===== src/rtl/pc_trap_unit.sv =====
// Program counter, interrupt and exception controller for the single-cycle MIPS core.
// Optional VECTORED_IRQ_EN: each interrupt source enters at IRQ_VECTOR + 8*i instead of IRQ_VECTOR.
module pc_trap_unit #(
    parameter int unsigned NUM_IRQ      = 4,
    parameter int unsigned NUM_EXC      = 3,
    parameter logic [31:0] RESET_VECTOR = 32'h0000_0000,
    parameter logic [31:0] IRQ_VECTOR   = 32'h8000_0004,
    parameter logic [31:0] EXC_VECTOR   = 32'h8000_0008
) (
    input  logic               clk,
    input  logic               reset,
    input  logic               stall,
    input  logic [31:0]        pc_next,
    input  logic               eret,
    input  logic [NUM_IRQ-1:0] irq,
    input  logic [NUM_EXC-1:0] exc,
    input  logic               mask_wr,
    input  logic [NUM_IRQ-1:0] mask_wdata,
    input  logic               sticky_clr,
    output logic [31:0]        pc,
    output logic               kernel,
    output logic [31:0]        epc,
    output logic [7:0]         cause,
    output logic [NUM_IRQ-1:0] irq_pending,
    output logic [NUM_IRQ-1:0] irq_ack,
    output logic [NUM_EXC:0]   exc_sticky,
    output logic               trap_taken
);

    typedef enum logic [2:0] {
        TRAP_NONE,
        TRAP_EXC,
        TRAP_JUMP,
        TRAP_ERET,
        TRAP_IRQ
    } trap_kind_t;

    // Cause codes are 7 bits wide, so the two synthetic exception codes must fit.
    if (NUM_EXC + 2 > 128) begin : g_bad_num_exc
        $error("pc_trap_unit: NUM_EXC + 2 must not exceed 128");
    end
    if (NUM_IRQ < 1 || NUM_IRQ > 32) begin : g_bad_num_irq
        $error("pc_trap_unit: NUM_IRQ must be in 1..32");
    end
    if (NUM_EXC < 1) begin : g_bad_num_exc_min
        $error("pc_trap_unit: NUM_EXC must be at least 1");
    end

    logic [NUM_IRQ-1:0] irq_q;
    logic [NUM_IRQ-1:0] mask;
    logic [NUM_IRQ-1:0] irq_rise;
    logic [NUM_IRQ-1:0] irq_active;
    logic [NUM_IRQ-1:0] irq_onehot;
    logic [NUM_IRQ-1:0] irq_clr;
    logic [NUM_IRQ-1:0] ack_q;
    logic               trap_q;
    logic               irq_any;
    logic               exc_any;
    logic [6:0]         irq_idx;
    logic [6:0]         exc_idx;
    logic               user_go;
    logic               illegal_jump;
    logic [NUM_EXC:0]   sticky_set;
    logic [31:0]        irq_entry;
    logic [31:0]        pc_d;
    logic [31:0]        epc_d;
    logic [7:0]         cause_d;
    trap_kind_t         kind;

    assign kernel       = pc[31];
    assign user_go      = !stall && !pc[31];
    assign illegal_jump = user_go && pc_next[31] && !eret;
    assign irq_rise     = irq & ~irq_q;
    assign irq_active   = irq_pending & mask;
    assign sticky_set   = {illegal_jump, exc};

    // Lowest-index exception source wins.
    always_comb begin
        exc_any = 1'b0;
        exc_idx = '0;
        for (int i = int'(NUM_EXC) - 1; i >= 0; i--) begin
            if (exc[i]) begin
                exc_any = 1'b1;
                exc_idx = 7'(i);
            end
        end
    end

    // Lowest-index enabled pending interrupt wins; the one-hot form drives clear and ack.
    always_comb begin
        irq_any    = 1'b0;
        irq_idx    = '0;
        irq_onehot = '0;
        for (int i = int'(NUM_IRQ) - 1; i >= 0; i--) begin
            if (irq_active[i]) begin
                irq_any       = 1'b1;
                irq_idx       = 7'(i);
                irq_onehot    = '0;
                irq_onehot[i] = 1'b1;
            end
        end
    end

`ifdef VECTORED_IRQ_EN
    assign irq_entry = IRQ_VECTOR + {22'd0, irq_idx, 3'b000};
`else
    assign irq_entry = IRQ_VECTOR;
`endif

    always_comb begin
        kind = TRAP_NONE;
        if (user_go) begin
            if (exc_any) begin
                kind = TRAP_EXC;
            end else if (pc_next[31] && !eret) begin
                kind = TRAP_JUMP;
            end else if (eret) begin
                kind = TRAP_ERET;
            end else if (irq_any) begin
                kind = TRAP_IRQ;
            end
        end
    end

    // Kernel-mode eret returns through epc; every other non-trap cycle follows the datapath.
    always_comb begin
        pc_d    = pc_next;
        epc_d   = epc;
        cause_d = cause;
        irq_clr = '0;
        unique case (kind)
            TRAP_EXC: begin
                pc_d    = EXC_VECTOR;
                epc_d   = pc;
                cause_d = {1'b1, exc_idx};
            end
            TRAP_JUMP: begin
                pc_d    = EXC_VECTOR;
                epc_d   = pc;
                cause_d = {1'b1, 7'(NUM_EXC)};
            end
            TRAP_ERET: begin
                pc_d    = EXC_VECTOR;
                epc_d   = pc;
                cause_d = {1'b1, 7'(NUM_EXC + 1)};
            end
            TRAP_IRQ: begin
                pc_d    = irq_entry;
                epc_d   = pc_next;
                cause_d = {1'b0, irq_idx};
                irq_clr = irq_onehot;
            end
            default: begin
                if (pc[31] && eret) begin
                    pc_d = epc;
                end
            end
        endcase
    end

    always_ff @(posedge clk or posedge reset) begin
        if (reset) begin
            pc    <= RESET_VECTOR;
            epc   <= '0;
            cause <= '0;
        end else if (!stall) begin
            pc    <= pc_d;
            epc   <= epc_d;
            cause <= cause_d;
        end
    end

    // Edge capture, mask and sticky flags run every cycle, even during stall or in kernel mode.
    always_ff @(posedge clk or posedge reset) begin
        if (reset) begin
            irq_q       <= '0;
            irq_pending <= '0;
            mask        <= '1;
            exc_sticky  <= '0;
            ack_q       <= '0;
            trap_q      <= 1'b0;
        end else begin
            irq_q       <= irq;
            irq_pending <= (irq_pending & ~irq_clr) | irq_rise;
            if (mask_wr) begin
                mask <= mask_wdata;
            end
            exc_sticky  <= (sticky_clr ? '0 : exc_sticky) | sticky_set;
            ack_q       <= irq_clr;
            trap_q      <= (kind != TRAP_NONE);
        end
    end

    assign irq_ack    = ack_q & {NUM_IRQ{~stall}};
    assign trap_taken = trap_q & ~stall;

endmodule


===== config.mk =====
export PLATFORM = asap7
export DESIGN_NAME = pc_trap_unit
export DESIGN_NICKNAME = d
export VERILOG_FILES = /design/src/rtl/pc_trap_unit.sv
export SDC_FILE = /design/constraint.sdc
export NUM_CORES = 1
export LEC_CHECK = 0
export BUFFER_PORTS_ARGS = -buffer_cell BUFx4_ASAP7_75t_R
export CAP_MARGIN = 15
export CELL_PAD_IN_SITES_DETAIL_PLACEMENT = 1
export CELL_PAD_IN_SITES_GLOBAL_PLACEMENT = 2
export CORE_MARGIN = 1
export CORE_UTILIZATION = 36
export CORNER = TC
export DETAILED_ROUTE_END_ITERATION = 6
export GPL_TIMING_DRIVEN = 0
export MAX_ROUTING_LAYER = M5
export PLACE_DENSITY_LB_ADDON = 0.05
export SLEW_MARGIN = 20
export SYNTH_ARGS = -nofsm -noshare
export SYNTH_HDL_FRONTEND = slang
export SYNTH_SLANG_ARGS = --single-unit

===== constraint.sdc =====
# times in ps, capacitances in fF
create_clock -name clk -period 530 [get_ports clk]
set_input_delay 132.5 -clock clk [delete_from_list [all_inputs] [get_ports clk]]
set_output_delay 132.5 -clock clk [all_outputs]
set_load 10 [all_outputs]

===== asap7_excerpts/config.mk =====
# From asap7/config.mk (excerpt)
# A value set with ?= is a default, which the design's own settings replace.
export DONT_USE_CELLS          = *x1p*_ASAP7* *xp*_ASAP7*
export DONT_USE_CELLS          += SDF* ICG*
export IO_PLACER_H             ?= M4
export IO_PLACER_V             ?= M5
export MIN_ROUTING_LAYER       ?= M2
export MIN_CLK_ROUTING_LAYER   ?= M4
export MAX_ROUTING_LAYER       ?= M7

===== asap7_excerpts/tech.lef =====
# From asap7/lef/asap7_tech_1x_201209.lef (excerpt)
LAYER M2
  TYPE ROUTING ;
  DIRECTION HORIZONTAL ;
  WIDTH 0.018 ;
  PITCH 0.045 0.036 ;
END M2
LAYER M3
  TYPE ROUTING ;
  DIRECTION VERTICAL ;
  PITCH 0.036 ;
  WIDTH 0.018 ;
END M3
LAYER M4
  TYPE ROUTING ;
  DIRECTION HORIZONTAL ;
  PITCH 0.048 ;
  WIDTH 0.024 ;
END M4
LAYER M5
  TYPE ROUTING ;
  DIRECTION VERTICAL ;
  PITCH 0.048 ;
  WIDTH 0.024 ;
END M5
LAYER M6
  TYPE ROUTING ;
  DIRECTION HORIZONTAL ;
  PITCH 0.064 ;
  WIDTH 0.032 ;
END M6
LAYER M7
  TYPE ROUTING ;
  DIRECTION VERTICAL ;
  PITCH 0.064 ;
  WIDTH 0.032 ;
  TYPE ROUTING ;
  DIRECTION VERTICAL ;
END M7
# From asap7/lef/asap7sc7p5t_28_R_1x_220121a.lef (excerpt)
SITE asap7sc7p5t
  CLASS CORE ;
  SIZE 0.054 BY 0.270 ;
END asap7sc7p5t

===== asap7_excerpts/setRC.tcl =====
# From asap7/setRC.tcl (excerpt)
# Resistance in kohm and capacitance in fF, per um of wire. Final timing uses extracted values instead.
set_layer_rc -layer M2 -resistance 4.62311E-02 -capacitance 1.84542E-01
set_layer_rc -layer M3 -resistance 3.63251E-02 -capacitance 1.53955E-01
set_layer_rc -layer M4 -resistance 2.03083E-02 -capacitance 1.89434E-01
set_layer_rc -layer M5 -resistance 1.93005E-02 -capacitance 1.71593E-01
set_layer_rc -layer M6 -resistance 1.18619E-02 -capacitance 1.76146E-01
set_layer_rc -layer M7 -resistance 1.25311E-02 -capacitance 1.47030E-01
set_wire_rc -signal -resistance 3.23151E-02 -capacitance 1.73323E-01
set_wire_rc -clock -resistance 5.13971E-02 -capacitance 1.44549E-01

===== asap7_excerpts/cells.lib =====
/* Excerpt of the cell library that the flow read, with its values unchanged. It holds, for a
   selection of cell families, the type with the most instances after synthesis (run 1). Some cells
   of the worst setup path after synthesis (run 1) are included. Some of that path's arcs have their
   delay table, in full. The other tables are samples, cut to their first index points. All files
   have the units and conditions of the first. Other cells, attributes and tables are omitted. */
/* asap7/lib/NLDM/asap7sc7p5t_AO_RVT_TT_nldm_211120.lib.gz */
library (asap7sc7p5t_AO_RVT_TT_nldm_211120) {
  delay_model : table_lookup;
  capacitive_load_unit (1,ff);
  leakage_power_unit : "1pW";
  time_unit : "1ps";
  voltage_unit : "1V";
  nom_temperature : 25;
  nom_voltage : 0.7;
  operating_conditions (PVT_0P7V_25C) {
    process : 1;
    temperature : 25;
    voltage : 0.7;
  }
  cell (AO21x1_ASAP7_75t_R) {
    area : 0.08748;
    leakage_power () {
      value : 121.333;
    }
    pin (Y) {
      direction : output;
      function : "(A1 * A2) + (B)";
    }
    pin (A1) {
      direction : input;
      capacitance : 0.556025;
      rise_capacitance : 0.556025;
      fall_capacitance : 0.547479;
    }
    pin (A2) {
      direction : input;
      capacitance : 0.57002;
      rise_capacitance : 0.57002;
      fall_capacitance : 0.56961;
    }
    pin (B) {
      direction : input;
      capacitance : 0.570737;
      rise_capacitance : 0.56451;
      fall_capacitance : 0.570737;
    }
  }
}
/* asap7/lib/NLDM/asap7sc7p5t_INVBUF_RVT_TT_nldm_220122.lib.gz */
library (asap7sc7p5t_INVBUF_RVT_TT_nldm_211120) {
  lu_table_template (delay_template_7x7_x1) {
    variable_1 : input_net_transition;
    variable_2 : total_output_net_capacitance;
  }
  cell (BUFx2_ASAP7_75t_R) {
    area : 0.0729;
    pin (Y) {
      direction : output;
      function : "A";
      timing () {
        related_pin : "A";
        timing_sense : positive_unate;
        timing_type : combinational;
        cell_fall (delay_template_7x7_x1) {
          index_1 ("5, 10, 20, 40, 80, 160, 320");
          index_2 ("1.44, 2.88, 5.76, 11.52, 23.04, 46.08, 92.16");
          values ( \
            "18.469, 21.5177, 26.7805, 36.4587, 55.2937, 92.8053, 167.651", \
            "20.1543, 23.2247, 28.4881, 38.1668, 57.0363, 94.5265, 169.396", \
            "23.8343, 26.8191, 32.0155, 41.7962, 60.6564, 98.2173, 173.081", \
            "30.2713, 33.4216, 38.7057, 48.4234, 67.1997, 104.667, 179.54", \
            "39.1506, 42.5447, 48.1008, 57.9234, 76.8625, 114.324, 189.127", \
            "51.4428, 55.2048, 61.1634, 71.2342, 90.1515, 127.804, 202.553", \
            "67.8243, 72.1925, 78.8022, 89.4095, 108.375, 145.638, 220.33" \
          );
        }
      }
    }
    pin (A) {
      direction : input;
      capacitance : 0.534279;
      rise_capacitance : 0.534279;
      fall_capacitance : 0.53423;
    }
  }
  cell (INVx1_ASAP7_75t_R) {
    area : 0.04374;
    leakage_power () {
      value : 51.1588;
    }
    pin (Y) {
      direction : output;
      function : "!A";
    }
    pin (A) {
      direction : input;
      capacitance : 0.619928;
      rise_capacitance : 0.619928;
      fall_capacitance : 0.619647;
    }
  }
}
/* asap7/lib/NLDM/asap7sc7p5t_SEQ_RVT_TT_nldm_220123.lib */
library (asap7sc7p5t_SEQ_RVT_TT_nldm_220123) {
  power_lut_template (passive_power_template_7x1) {
    variable_1 : input_transition_time;
  }
  cell (DFFASRHQNx1_ASAP7_75t_R) {
    area : 0.37908;
    leakage_power () {
      value : 288.555;
    }
    pin (QN) {
      direction : output;
      function : "IQN";
    }
    pin (CLK) {
      direction : input;
      capacitance : 0.462899;
      rise_capacitance : 0.462899;
      fall_capacitance : 0.461096;
      internal_power () {
        when : "(!D * !RESETN * !SETN * !QN)";
        rise_power (passive_power_template_7x1) {
          index_1 ("5, 10, 20");
          values ( \
            "0.267014, 0.264108, 0.259228" \
          );
        }
      }
    }
    pin (D) {
      direction : input;
      capacitance : 0.561679;
      rise_capacitance : 0.561679;
      fall_capacitance : 0.558755;
    }
    pin (RESETN) {
      direction : input;
      capacitance : 0.73979;
      rise_capacitance : 0.73979;
      fall_capacitance : 0.737324;
    }
    pin (SETN) {
      direction : input;
      capacitance : 1.07945;
      rise_capacitance : 1.07724;
      fall_capacitance : 1.07945;
    }
    ff (IQN,IQNN) {
      clear : "!SETN";
      clocked_on : "CLK";
      next_state : "!D";
      preset : "!RESETN";
    }
  }
}
/* asap7/lib/NLDM/asap7sc7p5t_SIMPLE_RVT_TT_nldm_211120.lib.gz */
library (asap7sc7p5t_SIMPLE_RVT_TT_nldm_211120) {
  lu_table_template (delay_template_7x7_x1) {
    variable_1 : input_net_transition;
    variable_2 : total_output_net_capacitance;
  }
  cell (NOR2x1_ASAP7_75t_R) {
    area : 0.08748;
    pin (Y) {
      direction : output;
      function : "(!A * !B)";
      timing () {
        related_pin : "A";
        timing_sense : negative_unate;
        timing_type : combinational;
        cell_rise (delay_template_7x7_x1) {
          index_1 ("5, 10, 20, 40, 80, 160, 320");
          index_2 ("0.72, 1.44, 2.88, 5.76, 11.52, 23.04, 46.08");
          values ( \
            "9.49606, 12.3667, 18.0219, 29.2492, 51.6506, 96.4158, 185.878", \
            "11.0345, 13.9278, 19.6124, 30.8605, 53.2708, 98.0424, 187.542", \
            "13.4771, 16.6966, 22.4117, 33.688, 56.1423, 100.93, 190.424", \
            "16.7342, 20.6124, 27.3509, 39.1046, 61.6119, 106.296, 196.011", \
            "20.8504, 25.9927, 34.468, 48.3573, 72.3288, 116.989, 206.751", \
            "25.2769, 32.434, 43.7216, 61.7229, 90.5384, 138.6, 228.136", \
            "29.8446, 39.6717, 55.2448, 79.5158, 115.908, 174.668, 271.132" \
          );
        }
      }
    }
    pin (A) {
      direction : input;
      capacitance : 1.00136;
      rise_capacitance : 0.963743;
      fall_capacitance : 1.00136;
    }
    pin (B) {
      direction : input;
      capacitance : 1.01718;
      rise_capacitance : 1.01718;
      fall_capacitance : 1.01471;
    }
  }
}

# --- Word-level counts from Yosys, hierarchy flattened ---
# Index checks and enable logic that the tools add are counted.
# Widths: inputs -> output; s select.
op_classes:
  n_eq_ne: 4
  reduce_logical: 14
  bitwise: 10
  n_mux: 29
op_table:
  columns: ["op", "count"]
  rows:
  - ["$pmux 32 s2", 2]
  - ["$mux 7", 5]
  - ["$mux 32", 1]
  - ["$pmux 8 s4", 1]
  - ["$mux 4", 6]
  - ["$and 4x4->4", 4]
  - ["$mux 3", 5]
  - ["$not 4->4", 2]
  - ["$or 4x4->4", 2]
  - ["$mux 1", 7]
  - ["$eq 3x2->1 const B", 2]
  - ["$logic_and 1x1->1", 5]
  - ["$mux 2", 2]
  - ["$reduce_and 2->1", 2]
  - ["$reduce_bool 4->1", 1]
  - ["$eq 3x1->1 const B", 1]
  - ["$eq 3x3->1 const B", 1]
  - ["$logic_not 1->1", 3]
  - ["$reduce_bool 3->1", 1]
  - ["$reduce_or 3->1", 1]
  - ["$reduce_bool 2->1", 1]
  - ["$and 1x1->1", 1]
  - ["$not 1->1", 1]
totals:
  out_inout_bits: 86
  regBits: 93
  elab_cells: 66

# --- Longest topological paths before layout ---
# Gate-level depths: netlist (run 1).
depth:
  ltp_word: 15
  ltp_mapped: 8
  mapped_depth_nobuf: 5

# --- Worst setup path before layout (run 1) ---
# No wires, ideal clock.
synth_timing:
  path_kind: "input -> output"
  start: "in stall"
  end: "out irq_ack[0]"
  path_stages: 3
  t_arrival_ps: 249.7
  path_slack_ps: 147.8
  cell_sequence: "BUFx2 -> BUFx2 -> NOR2x1"
synth_between:
  elab_chain_cells: 2
synth_rtl:
  columns: ["element", "line", "source"]
  rows:
  - ["start: declaration", "12", "input logic stall,"]
  - ["$not 1->1 (no line)", null, null]
  - ["$and 4x4->4", "194", "assign irq_ack = ack_q & {NUM_IRQ{~stall}};"]
  - ["end: declaration", "25", "output logic [NUM_IRQ-1:0] irq_ack,"]
# No other way between the ends.

# --- Final worst setup path (run 1) ---
layout_timing:
  start: "in stall"
  end: "out irq_ack[1]"
# The elaborated chain is that of the path after synthesis.

# --- Cells and area after synthesis (run 1), for the excerpt's cell types ---
synth_cells_by_type:
  columns: ["cell", "count", "total_area_um2"]
  rows:
  - ["AO21x1", 100, 8.748]
  - ["DFFASRHQNx1", 89, 33.738]
  - ["INVx1", 87, 3.805]
  - ["BUFx2", 44, 3.208]
  - ["NOR2x1", 10, 0.875]
  - ["types not in the excerpt (26)", 217, 24.130]
  - ["total", 547, 74.504]

# --- Slew, load and delay along the worst setup path after synthesis (run 1) ---
# No wires, ideal clock.
synth_launch:
  path_kind: "input -> output"
  port_arrival_ps: 132.5
synth_arcs:
  columns: ["cell", "arc", "edge_in_out", "input_slew_ps", "fanout", "load_cap_fF", "cell_delay_ps", "t_out_ps"]
  rows:
  - ["BUFx2", "A to Y", "fall to fall", 0.0, 10, 6.02, 25.5, 158.0]
  - ["BUFx2", "A to Y", "fall to fall", 24.5, 10, 8.46, 38.1, 196.1]
  - ["NOR2x1", "A to Y", "fall to rise", 32.6, 1, 10.00, 53.7, 249.7]
synth_path_end:
  t_arrival_ps: 249.7
  t_required_ps: 397.5
  path_slack_ps: 147.8

==> results of run 1 <==
report_power, final:
group | leakage (nW) | internal, W | switching (W)
logic | 52.7 | 0.000139 | 0.000236
clock network | 1.86 | 0.0000382 | 0.0000786
registers | 15.7 | 0.000211 | 0.0000229
cell usage after synthesis, drive strengths merged:
cell / number / share of area (%)
AO21: 100 / 12
DFFASRHQN: 89 / 45
INV: 88 / 5.2
BUF: 53 / 6.0
OA21: 41 / 5.6
AND4: 32 / 4.4
OR3: 32 / 3.8
OAI21: 31 / 4.9
OAI22: 30 / 5.9
NOR2: 10 / 1.2
NAND2: 8 / 1.0
OR4: 6 / 0.82
AO22: 4 / 0.70
AND2: 3 / 0.35
AND3: 3 / 0.35
OA31: 3 / 0.88
OR2: 3 / 0.35
AND5: 2 / 0.31
OA211: 2 / 0.31
AO32: 1 / 0.16
AOI22: 1 / 0.20
NAND3: 1 / 0.22
OA22: 1 / 0.20
OR5: 1 / 0.16
TIEHI: 1 / 0.059
TIELO: 1 / 0.059
cell families after synthesis:
logic type             Yosys count  synth area share (%)
other                            2                 0.117
buffers and inverters          141                  11.2
and+or+nand+nor                101                  12.9
DFF                             89                  45.3
AOI/OAI and AO/OA              214                  30.5
flip-flops by register name, indices dropped and copies added (netlist names):
| name | count |
|---|---|
| irq_pending | 4 |
| ack_q | 4 |
| epc | 32 |
| mask | 4 |
| exc_sticky | 4 |
| irq_q | 4 |
| trap_q | 1 |
| pc | 32 |
| cause | 4 |
final timing paths:
path,end,depth (start not counted),start
max,irq_ack[1],5,stall
min,pc[12],1,pc[12]
max reg2reg,epc[27],7,mask[2]
min reg2reg,pc[12],1,pc[12]
max in group asynchronous,mask[2],4,reset
min in group asynchronous,pc[1],2,reset
layout make-up:
type	count	area (sq um)	area share (%)
clock inverters	7	0.860	0.882
plain buffers	53	4.46	4.58
tie cells	93	4.07	4.17
well taps	104	3.03	3.11
repair buffers	132	14.1	14.5
flip-flops and latches	89	33.7	34.6
multi-input cells	315	32.4	33.2
inverters	88	3.91	4.01
clock buffers	9	0.919	0.942
through the flow:
step / worst slack (ps) / utilization (%) / std cells / total power, W
final: 92.6 / 48.5 / 890 / 0.000725
after global routing: 85.2 / 48.5 / 890 / 0.000747
after global placement: -87.7 / 47.2 / 872 / 0.000610
after detailed placement: 93.9 / 47.6 / 874 / 0.000614
after floorplan: 52.6 / - / 638 / 0.000514
after CTS: 93.6 / 48.5 / 890 / 0.000729
per-layer routing:
| layer | up-vias | global-route usage, % | wire (um) |
|---|---|---|---|
| M1 | 2254 | - | - |
| M6 | 0 | - | 0 |
| M2 | 3511 | 22.6 | 856 |
| M7 | - | - | 0 |
| M4 | 79 | 2.55 | 163 |
| M5 | 0 | 3.20 | 88 |
| M3 | 368 | 20.7 | 1100 |
==> results.yml, run 1 <==
detailed_routing:
  drt-initial-drc-count: 98
  remaining_drc_errors: 0
  routed_wl_mm: 2.20
  detailroute.via_count: 6212
  ant_nets: 0
  route.detailed.vias_per_inst: 6.98
  detailedRoute.firstPassIterationCount: 4
  dr_wl_cell_um: 2.48
power_and_ir_drop:
  static-leakage-power_nw: 70.3
  max-vdd-ir-drop_mv: 1.63
  p_per_area_mw_per_mm2: 7440
sta:
  grt_setup_unrepaired: "no"
  clock-skew-final_ps: 5.80
  fin_crit_ps: 437
  setup_tns_final_ps: 0
  hold-worst-slack_ps: 54.1
  worst_pin_slew_ps: 72.7
  fmaxAchievable_mhz: 2290
  timing.max_slew.rel_slack_pct: 77.3
  layout_worst_path_cycle_share_pct: 82.5
  hold_viol: 0
  timing_max_transition_violations_final: 0
  setup_viol: 0
floorplan:
  floorplan.die_area_sq_um: 268
  die_h_um: 16.4
  standard_cell_row_count: 52
  boundaryPins: 135
  core_area_sq_um: 201
  dieWidth_um: 16.4
  initial_core_util_pct: 37.1
synthesis:
  area_of_the_mapped_netlist_sq_um: 74.5
  flip_flop_and_latch_count_after_synthesis: 89
  cell_variety_after_synth: 31
  synthCells: 547
  yosysSeqAreaShare_pct: 45.3
  synth-warning-count: 1
  syn_avg_cell_area_sq_um: 0.136
global_route:
  vias_in_the_first_global_route: 6130
  global_route.overflow_total: 0
  grt_first_pass_wirelength_mm: 3.34
  grt_max_degree: 47
  gr-usage-all-layers_pct: 13.1
clock_network:
  cts_hold_repair.buffers: 0
  htreeDepth: 3
  ctsRootBufferMaster: "BUFx4"
  cts_max_path_buffers: 2
  clk_pin_slew_ps: 29
  post-cts-setup-buffer-count: 0
  total_clock_buffers_created_by_cts: 9
  clk-insertion-delay-late_ps: 68
  cts-resized-gates: 0
  tritoncts: "built"
  clock_sinks: 89
setup_path:
  critical_path.max_fanout: 10
  cpLargestDelayFamily: "buffers and inverters"
  setup.reg_to_reg.worst_slack_ps: 235
  crit_required_ps: 398
  crit_buf_inv: 4
  timing.critical_path.slowest_cell_delay_ps: 47
  end_kind: "output pin"
  critical_path.cell_chain: "BUFx4 > BUFx2 > BUFx2 > NOR2x1 > BUFx4"
  timing.critical_path.from_type: "primary input"
  cpMaxStageDelayCell: "BUFx2"
  worstPathArrival_ps: 305
  criticalPathCategory: "primary input to output pin"
cells_and_area:
  layout_commonest_cell: "BUFx4"
  antenna-diode-count: 0
  design.final.nets: 830
  flow.area_growth_from_synthesis_pct: 30.8
  layout_common_cells: "BUFx4 (139), AO21x1 (100), DFFASRHQNx1 (89), TIEHIx1 (89), INVx1 (86)"
  layout.filler_cells: 1367
  design_area_sq_um: 97.5
  drive_above_1_share_pct: 32.7
run_status:
  status: "finished, final reports clean"
placement:
  portBuffers: 130
  place.gp.congestion: 0.616
  detailed_place.area_sq_um: 95.7
  dp.final_hpwl_mm: 1.59
hold_path:
  timing.hold.worst.class: "flip-flop to flip-flop"
job:
  max_cap_viol_count: 0
Note: power is estimated with default switching activity, not from simulation.
==> run 2: changes to the inputs <==
--- a/config.mk
+++ b/config.mk
@@ -10,7 +10,7 @@
 export CELL_PAD_IN_SITES_DETAIL_PLACEMENT = 1
 export CELL_PAD_IN_SITES_GLOBAL_PLACEMENT = 2
 export CORE_MARGIN = 1
-export CORE_UTILIZATION = 36
+export CORE_UTILIZATION = 32
 export CORNER = TC
 export DETAILED_ROUTE_END_ITERATION = 6
 export GPL_TIMING_DRIVEN = 0
==> constraint.sdc (replaced) <==
# times in ps, capacitances in fF
create_clock -name clk -period 400 [get_ports clk]
set_input_delay 100 -clock clk [delete_from_list [all_inputs] [get_ports clk]]
set_output_delay 100 -clock clk [all_outputs]
set_load 10 [all_outputs]
==> run 2 against run 1 <==
  * Worst hold slack worse by 18 ps
  * Combinational power up 32%
  * Design area down 0.19%
  * Clock power up 32%
  * Register-to-register slack worse by 130 ps
  * Non-clock buffer count unchanged
  * Sequential share of layout area up 0.067 points
  * Largest cell class unchanged
  * First-iteration DRC count up 7.1%
  * Largest power group unchanged
  * Total power up 32%
==> results.yml, run 2 (synthesized netlist as in run 1, its figures left out) <==
run_status:
  status: "finished, final reports clean"
cells_and_area:
  design_area_sq_um: 97.3
  layout_common_cells: "BUFx4 (139), AO21x1 (100), DFFASRHQNx1 (89), TIEHIx1 (89), INVx1 (86)"
  flow.area_growth_from_synthesis_pct: 30.6
  drive_above_1_share_pct: 32.7
  design.final.nets: 830
  layout.filler_cells: 1497
  post-route-util_pct: 42.3
  antenna-diode-count: 0
  regs_by_ff_count: "epc x32, pc x32"
  layout_commonest_cell: "BUFx4"
sta:
  setup_viol: 0
  timing_max_transition_violations_final: 0
  fin_crit_ps: 374
  timing.max_slew.rel_slack_pct: 69.3
  hold-worst-slack_ps: 36.6
  layout_worst_path_cycle_share_pct: 93.4
  grt_setup_unrepaired: "no"
  worst_pin_slew_ps: 98.3
  fmaxAchievable_mhz: 2680
  clock-skew-final_ps: 4.78
  setup_tns_final_ps: 0
  hold_viol: 0
global_route:
  gr-usage-all-layers_pct: 12.1
  grt_max_degree: 35
  grt_first_pass_wirelength_mm: 3.46
  vias_in_the_first_global_route: 6161
  global_route.overflow_total: 0
placement:
  dp.final_hpwl_mm: 1.65
  portBuffers: 130
  detailed_place.area_sq_um: 95.7
  place.gp.congestion: 0.593
floorplan:
  dieWidth_um: 17.3
  boundaryPins: 135
  standard_cell_row_count: 56
  floorplan.die_area_sq_um: 298
  core_area_sq_um: 230
  die_h_um: 17.3
  initial_core_util_pct: 32.4
detailed_routing:
  route.detailed.vias_per_inst: 6.86
  ant_nets: 0
  dr_wl_cell_um: 2.54
  routed_wl_mm: 2.29
  drt-initial-drc-count: 105
  remaining_drc_errors: 0
  detailedRoute.firstPassIterationCount: 3
  detailroute.via_count: 6157
setup_path:
  critical_path.max_fanout: 10
  crit_required_ps: 300
  end_kind: "output pin"
  worstPathArrival_ps: 274
  timing.critical_path.from_type: "primary input"
  criticalPathCategory: "primary input to output pin"
clock_network:
  cts_max_path_buffers: 2
  htreeDepth: 3
  cts-resized-gates: 0
  ctsRootBufferMaster: "BUFx4"
  post-cts-setup-buffer-count: 0
  tritoncts: "built"
  total_clock_buffers_created_by_cts: 9
  clock_sinks: 89
  clk_pin_slew_ps: 30
  clk-insertion-delay-late_ps: 67
  cts_hold_repair.buffers: 0
power_and_ir_drop:
  cell_internal_pwr_w: 0.000513
  sw_ratio_pct: 46.6
  netSwitchingPower_w: 0.000447
  max-vdd-ir-drop_mv: 2.63
  totalPowerFinal_w: 0.000960
  power_frac_comb_pct: 51.6
  p_per_area_mw_per_mm2: 9870
  static-leakage-power_nw: 69.9
  pwr-share-seq_pct: 32.3
  clk_network_pwr_share_pct: 16.1
job:
  max_cap_viol_count: 0
hold_path:
  timing.hold.worst.class: "primary input to flip-flop"
-- run 2: changes by cell type in the layout (fill, tap and decap cells not counted), sizes merged --
| cell | before | now |
|---|---|---|
| CKINVDC | 1 | 0 |
| INV | 94 | 95 |
-- run 2: path summary, 6_finish.rpt --
path / from / slack (ps) / cells past startpoint / endpoint
worst max-delay path: stall / 26 / 5 / irq_ack[3]
worst min-delay path: irq[3] / 37 / 1 / irq_q[3]
worst max register to register: mask[3] / 107 / 7 / epc[24]
worst min register to register: pc[15] / 54 / 1 / pc[15]
max in group asynchronous: reset / 270 / 3 / epc[29]
min in group asynchronous: reset / 46 / 2 / pc[6]
-- run 2: cell type report --
type                    instances  area [sq um]  area share [%]
plain buffers                  53          4.46            4.59
clock buffers                   9         0.919           0.944
clock inverters                 7         0.671           0.689
inverters                      88          3.91            4.02
multi-input cells             315          32.4            33.3
flip-flops and latches         89          33.7            34.7
well taps                     112          3.27            3.36
tie cells                      93          4.07            4.18
repair buffers                132          13.9            14.3
-- run 2: worst max-delay path, stage by stage --
cell	delay, ps
BUFx4	23
BUFx2	37
BUFx2	47
NOR2x1	21
BUFx4	39
-- run 2: metal layers --
metal / track usage (%) / vias up / routed length [um]
M1: - / 2254 / -
M7: - / - / 0
M5: 2.61 / 0 / 72
M2: 21.3 / 3513 / 928
M6: - / 0 / 0
M4: 2.12 / 82 / 141
M3: 19.4 / 308 / 1140
-- run 2: power groups by stage --
stage	clock [W]	combinational, W	sequential [W]
2_1_floorplan	0	0.000368	0.000312
3_3_place_gp	0	0.000493	0.000317
3_5_place_dp	0	0.000497	0.000317
4_1_cts	0.000160	0.000499	0.000310
5_1_grt	0.000168	0.000513	0.000312
6_report	0.000155	0.000496	0.000310
-- run 2: metrics by stage --
step,cells,setup WS [ps]
4_1_cts,898,28.1
3_3_place_gp,880,8.22
6_report,898,26.4
2_1_floorplan,638,62.7
3_5_place_dp,882,5.45
5_1_grt,898,21.9
==> run 3: changes to the inputs <==
--- a/config.mk
+++ b/config.mk
@@ -5,6 +5,7 @@
 export SDC_FILE = /design/constraint.sdc
 export NUM_CORES = 1
 export LEC_CHECK = 0
+export ABC_AREA = 1
 export BUFFER_PORTS_ARGS = -buffer_cell BUFx4_ASAP7_75t_R
 export CAP_MARGIN = 15
 export CELL_PAD_IN_SITES_DETAIL_PLACEMENT = 1
==> run 3 against run 2 <==
  * Count of clock-buffer cells in the layout is 4 higher
  * Critical path depth stayed put
  * Non-clock buffer count is 20 lower
  * Global-route usage is 1.5 points lower
  * Critical path type unchanged
==> results.yml, run 3 <==
job:
  max_cap_viol_count: 0
synthesis:
  flip_flop_and_latch_count_after_synthesis: 89
  syn_avg_cell_area_sq_um: 0.128
  synth_top_cells_by_count: "NAND2x1 (138), INVx1 (119), DFFASRHQNx1 (89), NOR2x1 (83), OAI21x1 (44)"
  synth.largest_area_cell: "DFFASRHQNx1"
  synthCells: 605
  synth-warning-count: 1
  area_of_the_mapped_netlist_sq_um: 77.4
  synth_top_area_share_pct: 43.6
  synth_area_leaders: "DFFASRHQNx1 (44%), NAND2x1 (16%), NOR2x1 (9.4%)"
  yosysSeqAreaShare_pct: 43.6
  synth_most_common_cell: "NAND2x1"
  postSynth.asyncResetShare_pct: 100
  synthFlopType: "DFFASRHQNx1"
  cell_variety_after_synth: 22
setup_path:
  criticalPathCategory: "primary input to output pin"
  worst_r2r_endpoint: "epc[21]"
  critical_path.cell_chain: "BUFx4 > BUFx2 > BUFx2 > NOR2x1 > BUFx4"
  worst-path-stages: 5
  crit_path_start: "stall"
  reg2reg_depth: 8
  critical_path.max_fanout: 10
  timing.critical_path.from_type: "primary input"
  end_kind: "output pin"
  setup.reg_to_reg.worst_slack_ps: 60
  worstPathArrival_ps: 279
  timing.critical_path.slowest_cell_delay_ps: 49
  crit_buf_inv: 4
  cpMaxStageDelayCell: "BUFx2"
  cpLargestDelayFamily: "buffers and inverters"
  crit_required_ps: 300
  crit-reg2reg-launch: "pc[31]"
floorplan:
  standard_cell_row_count: 57
  floorplan.die_area_sq_um: 308
  core_area_sq_um: 239
  boundaryPins: 135
  initial_core_util_pct: 32.5
  die_h_um: 17.6
  dieWidth_um: 17.6
clock_network:
  tritoncts: "built"
  ctsRootBufferMaster: "BUFx4"
  clk-insertion-delay-late_ps: 67
  cts-resized-gates: 0
  cts_hold_repair.buffers: 0
  post-cts-setup-buffer-count: 0
  clk_pin_slew_ps: 29
  total_clock_buffers_created_by_cts: 9
  clock_sinks: 89
  cts_max_path_buffers: 2
  htreeDepth: 3
sta:
  timing_max_transition_violations_final: 0
  hold-worst-slack_ps: 38.3
  grt_setup_unrepaired: "no"
  layout_worst_path_cycle_share_pct: 94.7
  clock-skew-final_ps: 4.79
  setup_viol: 0
  worst_pin_slew_ps: 107
  finalWorstSetupSlack_ps: 21.2
  setup_tns_final_ps: 0
  fmaxAchievable_mhz: 2640
  hold_viol: 0
  timing.max_slew.rel_slack_pct: 66.7
  fin_crit_ps: 379
detailed_routing:
  drt-initial-drc-count: 78
  ant_nets: 0
  route.detailed.vias_per_inst: 6.04
  detailroute.via_count: 5783
  route.m4.wl_um: 122
  m3_wirelength_mm: 1.01
  routed_wl_mm: 2.04
  wirelength_m2_um: 815
  top_signal_layer_used: "M5"
  detailedRoute.firstPassIterationCount: 2
  dr_wl_cell_um: 2.13
  remaining_drc_errors: 0
power_and_ir_drop:
  p_per_area_mw_per_mm2: 11900
  netSwitchingPower_w: 0.000611
  power_frac_comb_pct: 56.8
  max-vdd-ir-drop_mv: 3.60
  cell_internal_pwr_w: 0.000582
  sw_ratio_pct: 51.2
  clk_network_pwr_share_pct: 13.7
  static-leakage-power_nw: 65.9
  pwr-share-seq_pct: 29.5
hold_path:
  holdCritStartpoint: "irq[2]"
  timing.hold.worst_endpoint: "irq_q[2]"
  worstHoldPathCells: 1
  timing.hold.worst.class: "primary input to flip-flop"
global_route:
  vias_in_the_first_global_route: 5851
  grt_first_pass_wirelength_mm: 3.11
  gr-usage-all-layers_pct: 10.6
  global_route.overflow_total: 0
  grt_max_degree: 33
cells_and_area:
  flow.area_growth_from_synthesis_pct: 29.5
  drive_above_1_share_pct: 22.2
  layout_common_cells: "NAND2x1 (138), BUFx4 (138), INVx1 (118), DFFASRHQNx1 (89), TIEHIx1 (89)"
  antenna-diode-count: 0
  regs_by_ff_count: "epc x32, pc x32"
  design.final.nets: 887
placement:
  dp.final_hpwl_mm: 1.52
  dp_slack_ps: 17.9
  portBuffers: 129
  place.gp.congestion: 0.606
run_status:
  status: "finished, final reports clean"
[run 3: worst register-to-register path, stage delays in order, from the launching register on]
cell and delay, ps:
DFFASRHQNx1 76, INVx2 23, NOR2x2 24, INVx1 23, AOI21x1 54, NOR2x2 51, BUFx3 47, NAND2x1 26
OAI21x1 13
[run 3: power by group through the flow]
stage	registers, W	logic [W]	clock network [W]
after floorplan	0.000355	0.000511	0
after detailed placement	0.000360	0.000684	0
final	0.000352	0.000678	0.000163
after global routing	0.000356	0.000706	0.000175
after CTS	0.000353	0.000686	0.000167
after global placement	0.000359	0.000677	0
[run 3: worst max path at each step]
stage,end,slack [ps]
3_5_place_dp,epc[25],18
3_3_place_gp,epc[21],18
5_1_grt,irq_ack[1],12
4_1_cts,irq_ack[1],18
2_1_floorplan,pc[31],78
6_report,irq_ack[1],21
[run 3: metrics by stage]
stage | instances | total power, W | utilization, % | area [sq um]
final | 957 | 0.00119 | 42.1 | 100
after global routing | 957 | 0.00124 | 42.1 | 100
after CTS | 957 | 0.00121 | 42.1 | 100
after detailed placement | 941 | 0.00104 | 41.3 | 98.6
after global placement | 939 | 0.00104 | 41.1 | 97.9
after floorplan | 696 | 0.000865 | - | 81.4
[run 3: layout make-up]
| cell class | instances | area (sq um) |
|---|---|---|
| repair buffers | 131 | 13.8 |
| flip-flops and latches | 89 | 33.7 |
| clock buffers | 13 | 1.41 |
| clock inverters | 3 | 0.292 |
| multi-input cells | 360 | 35.8 |
| inverters | 120 | 5.31 |
| plain buffers | 34 | 2.57 |
| well taps | 114 | 3.32 |
| fillers | 1591 | 138 |
| tie cells | 93 | 4.07 |
[run 3: logic make-up after synthesis]
group,synth area share [%]
compound gates,15.5
buf+inv,10.1
flops,43.6
other cells,0.113
simple gates,30.7
[run 3: routing by layer]
layer	global-route usage (%)	vias to the layer above
M2	18.0	3242
M3	17.1	250
M5	2.36	0
M7	-	-
M6	-	0
M1	-	2204
M4	2.40	87
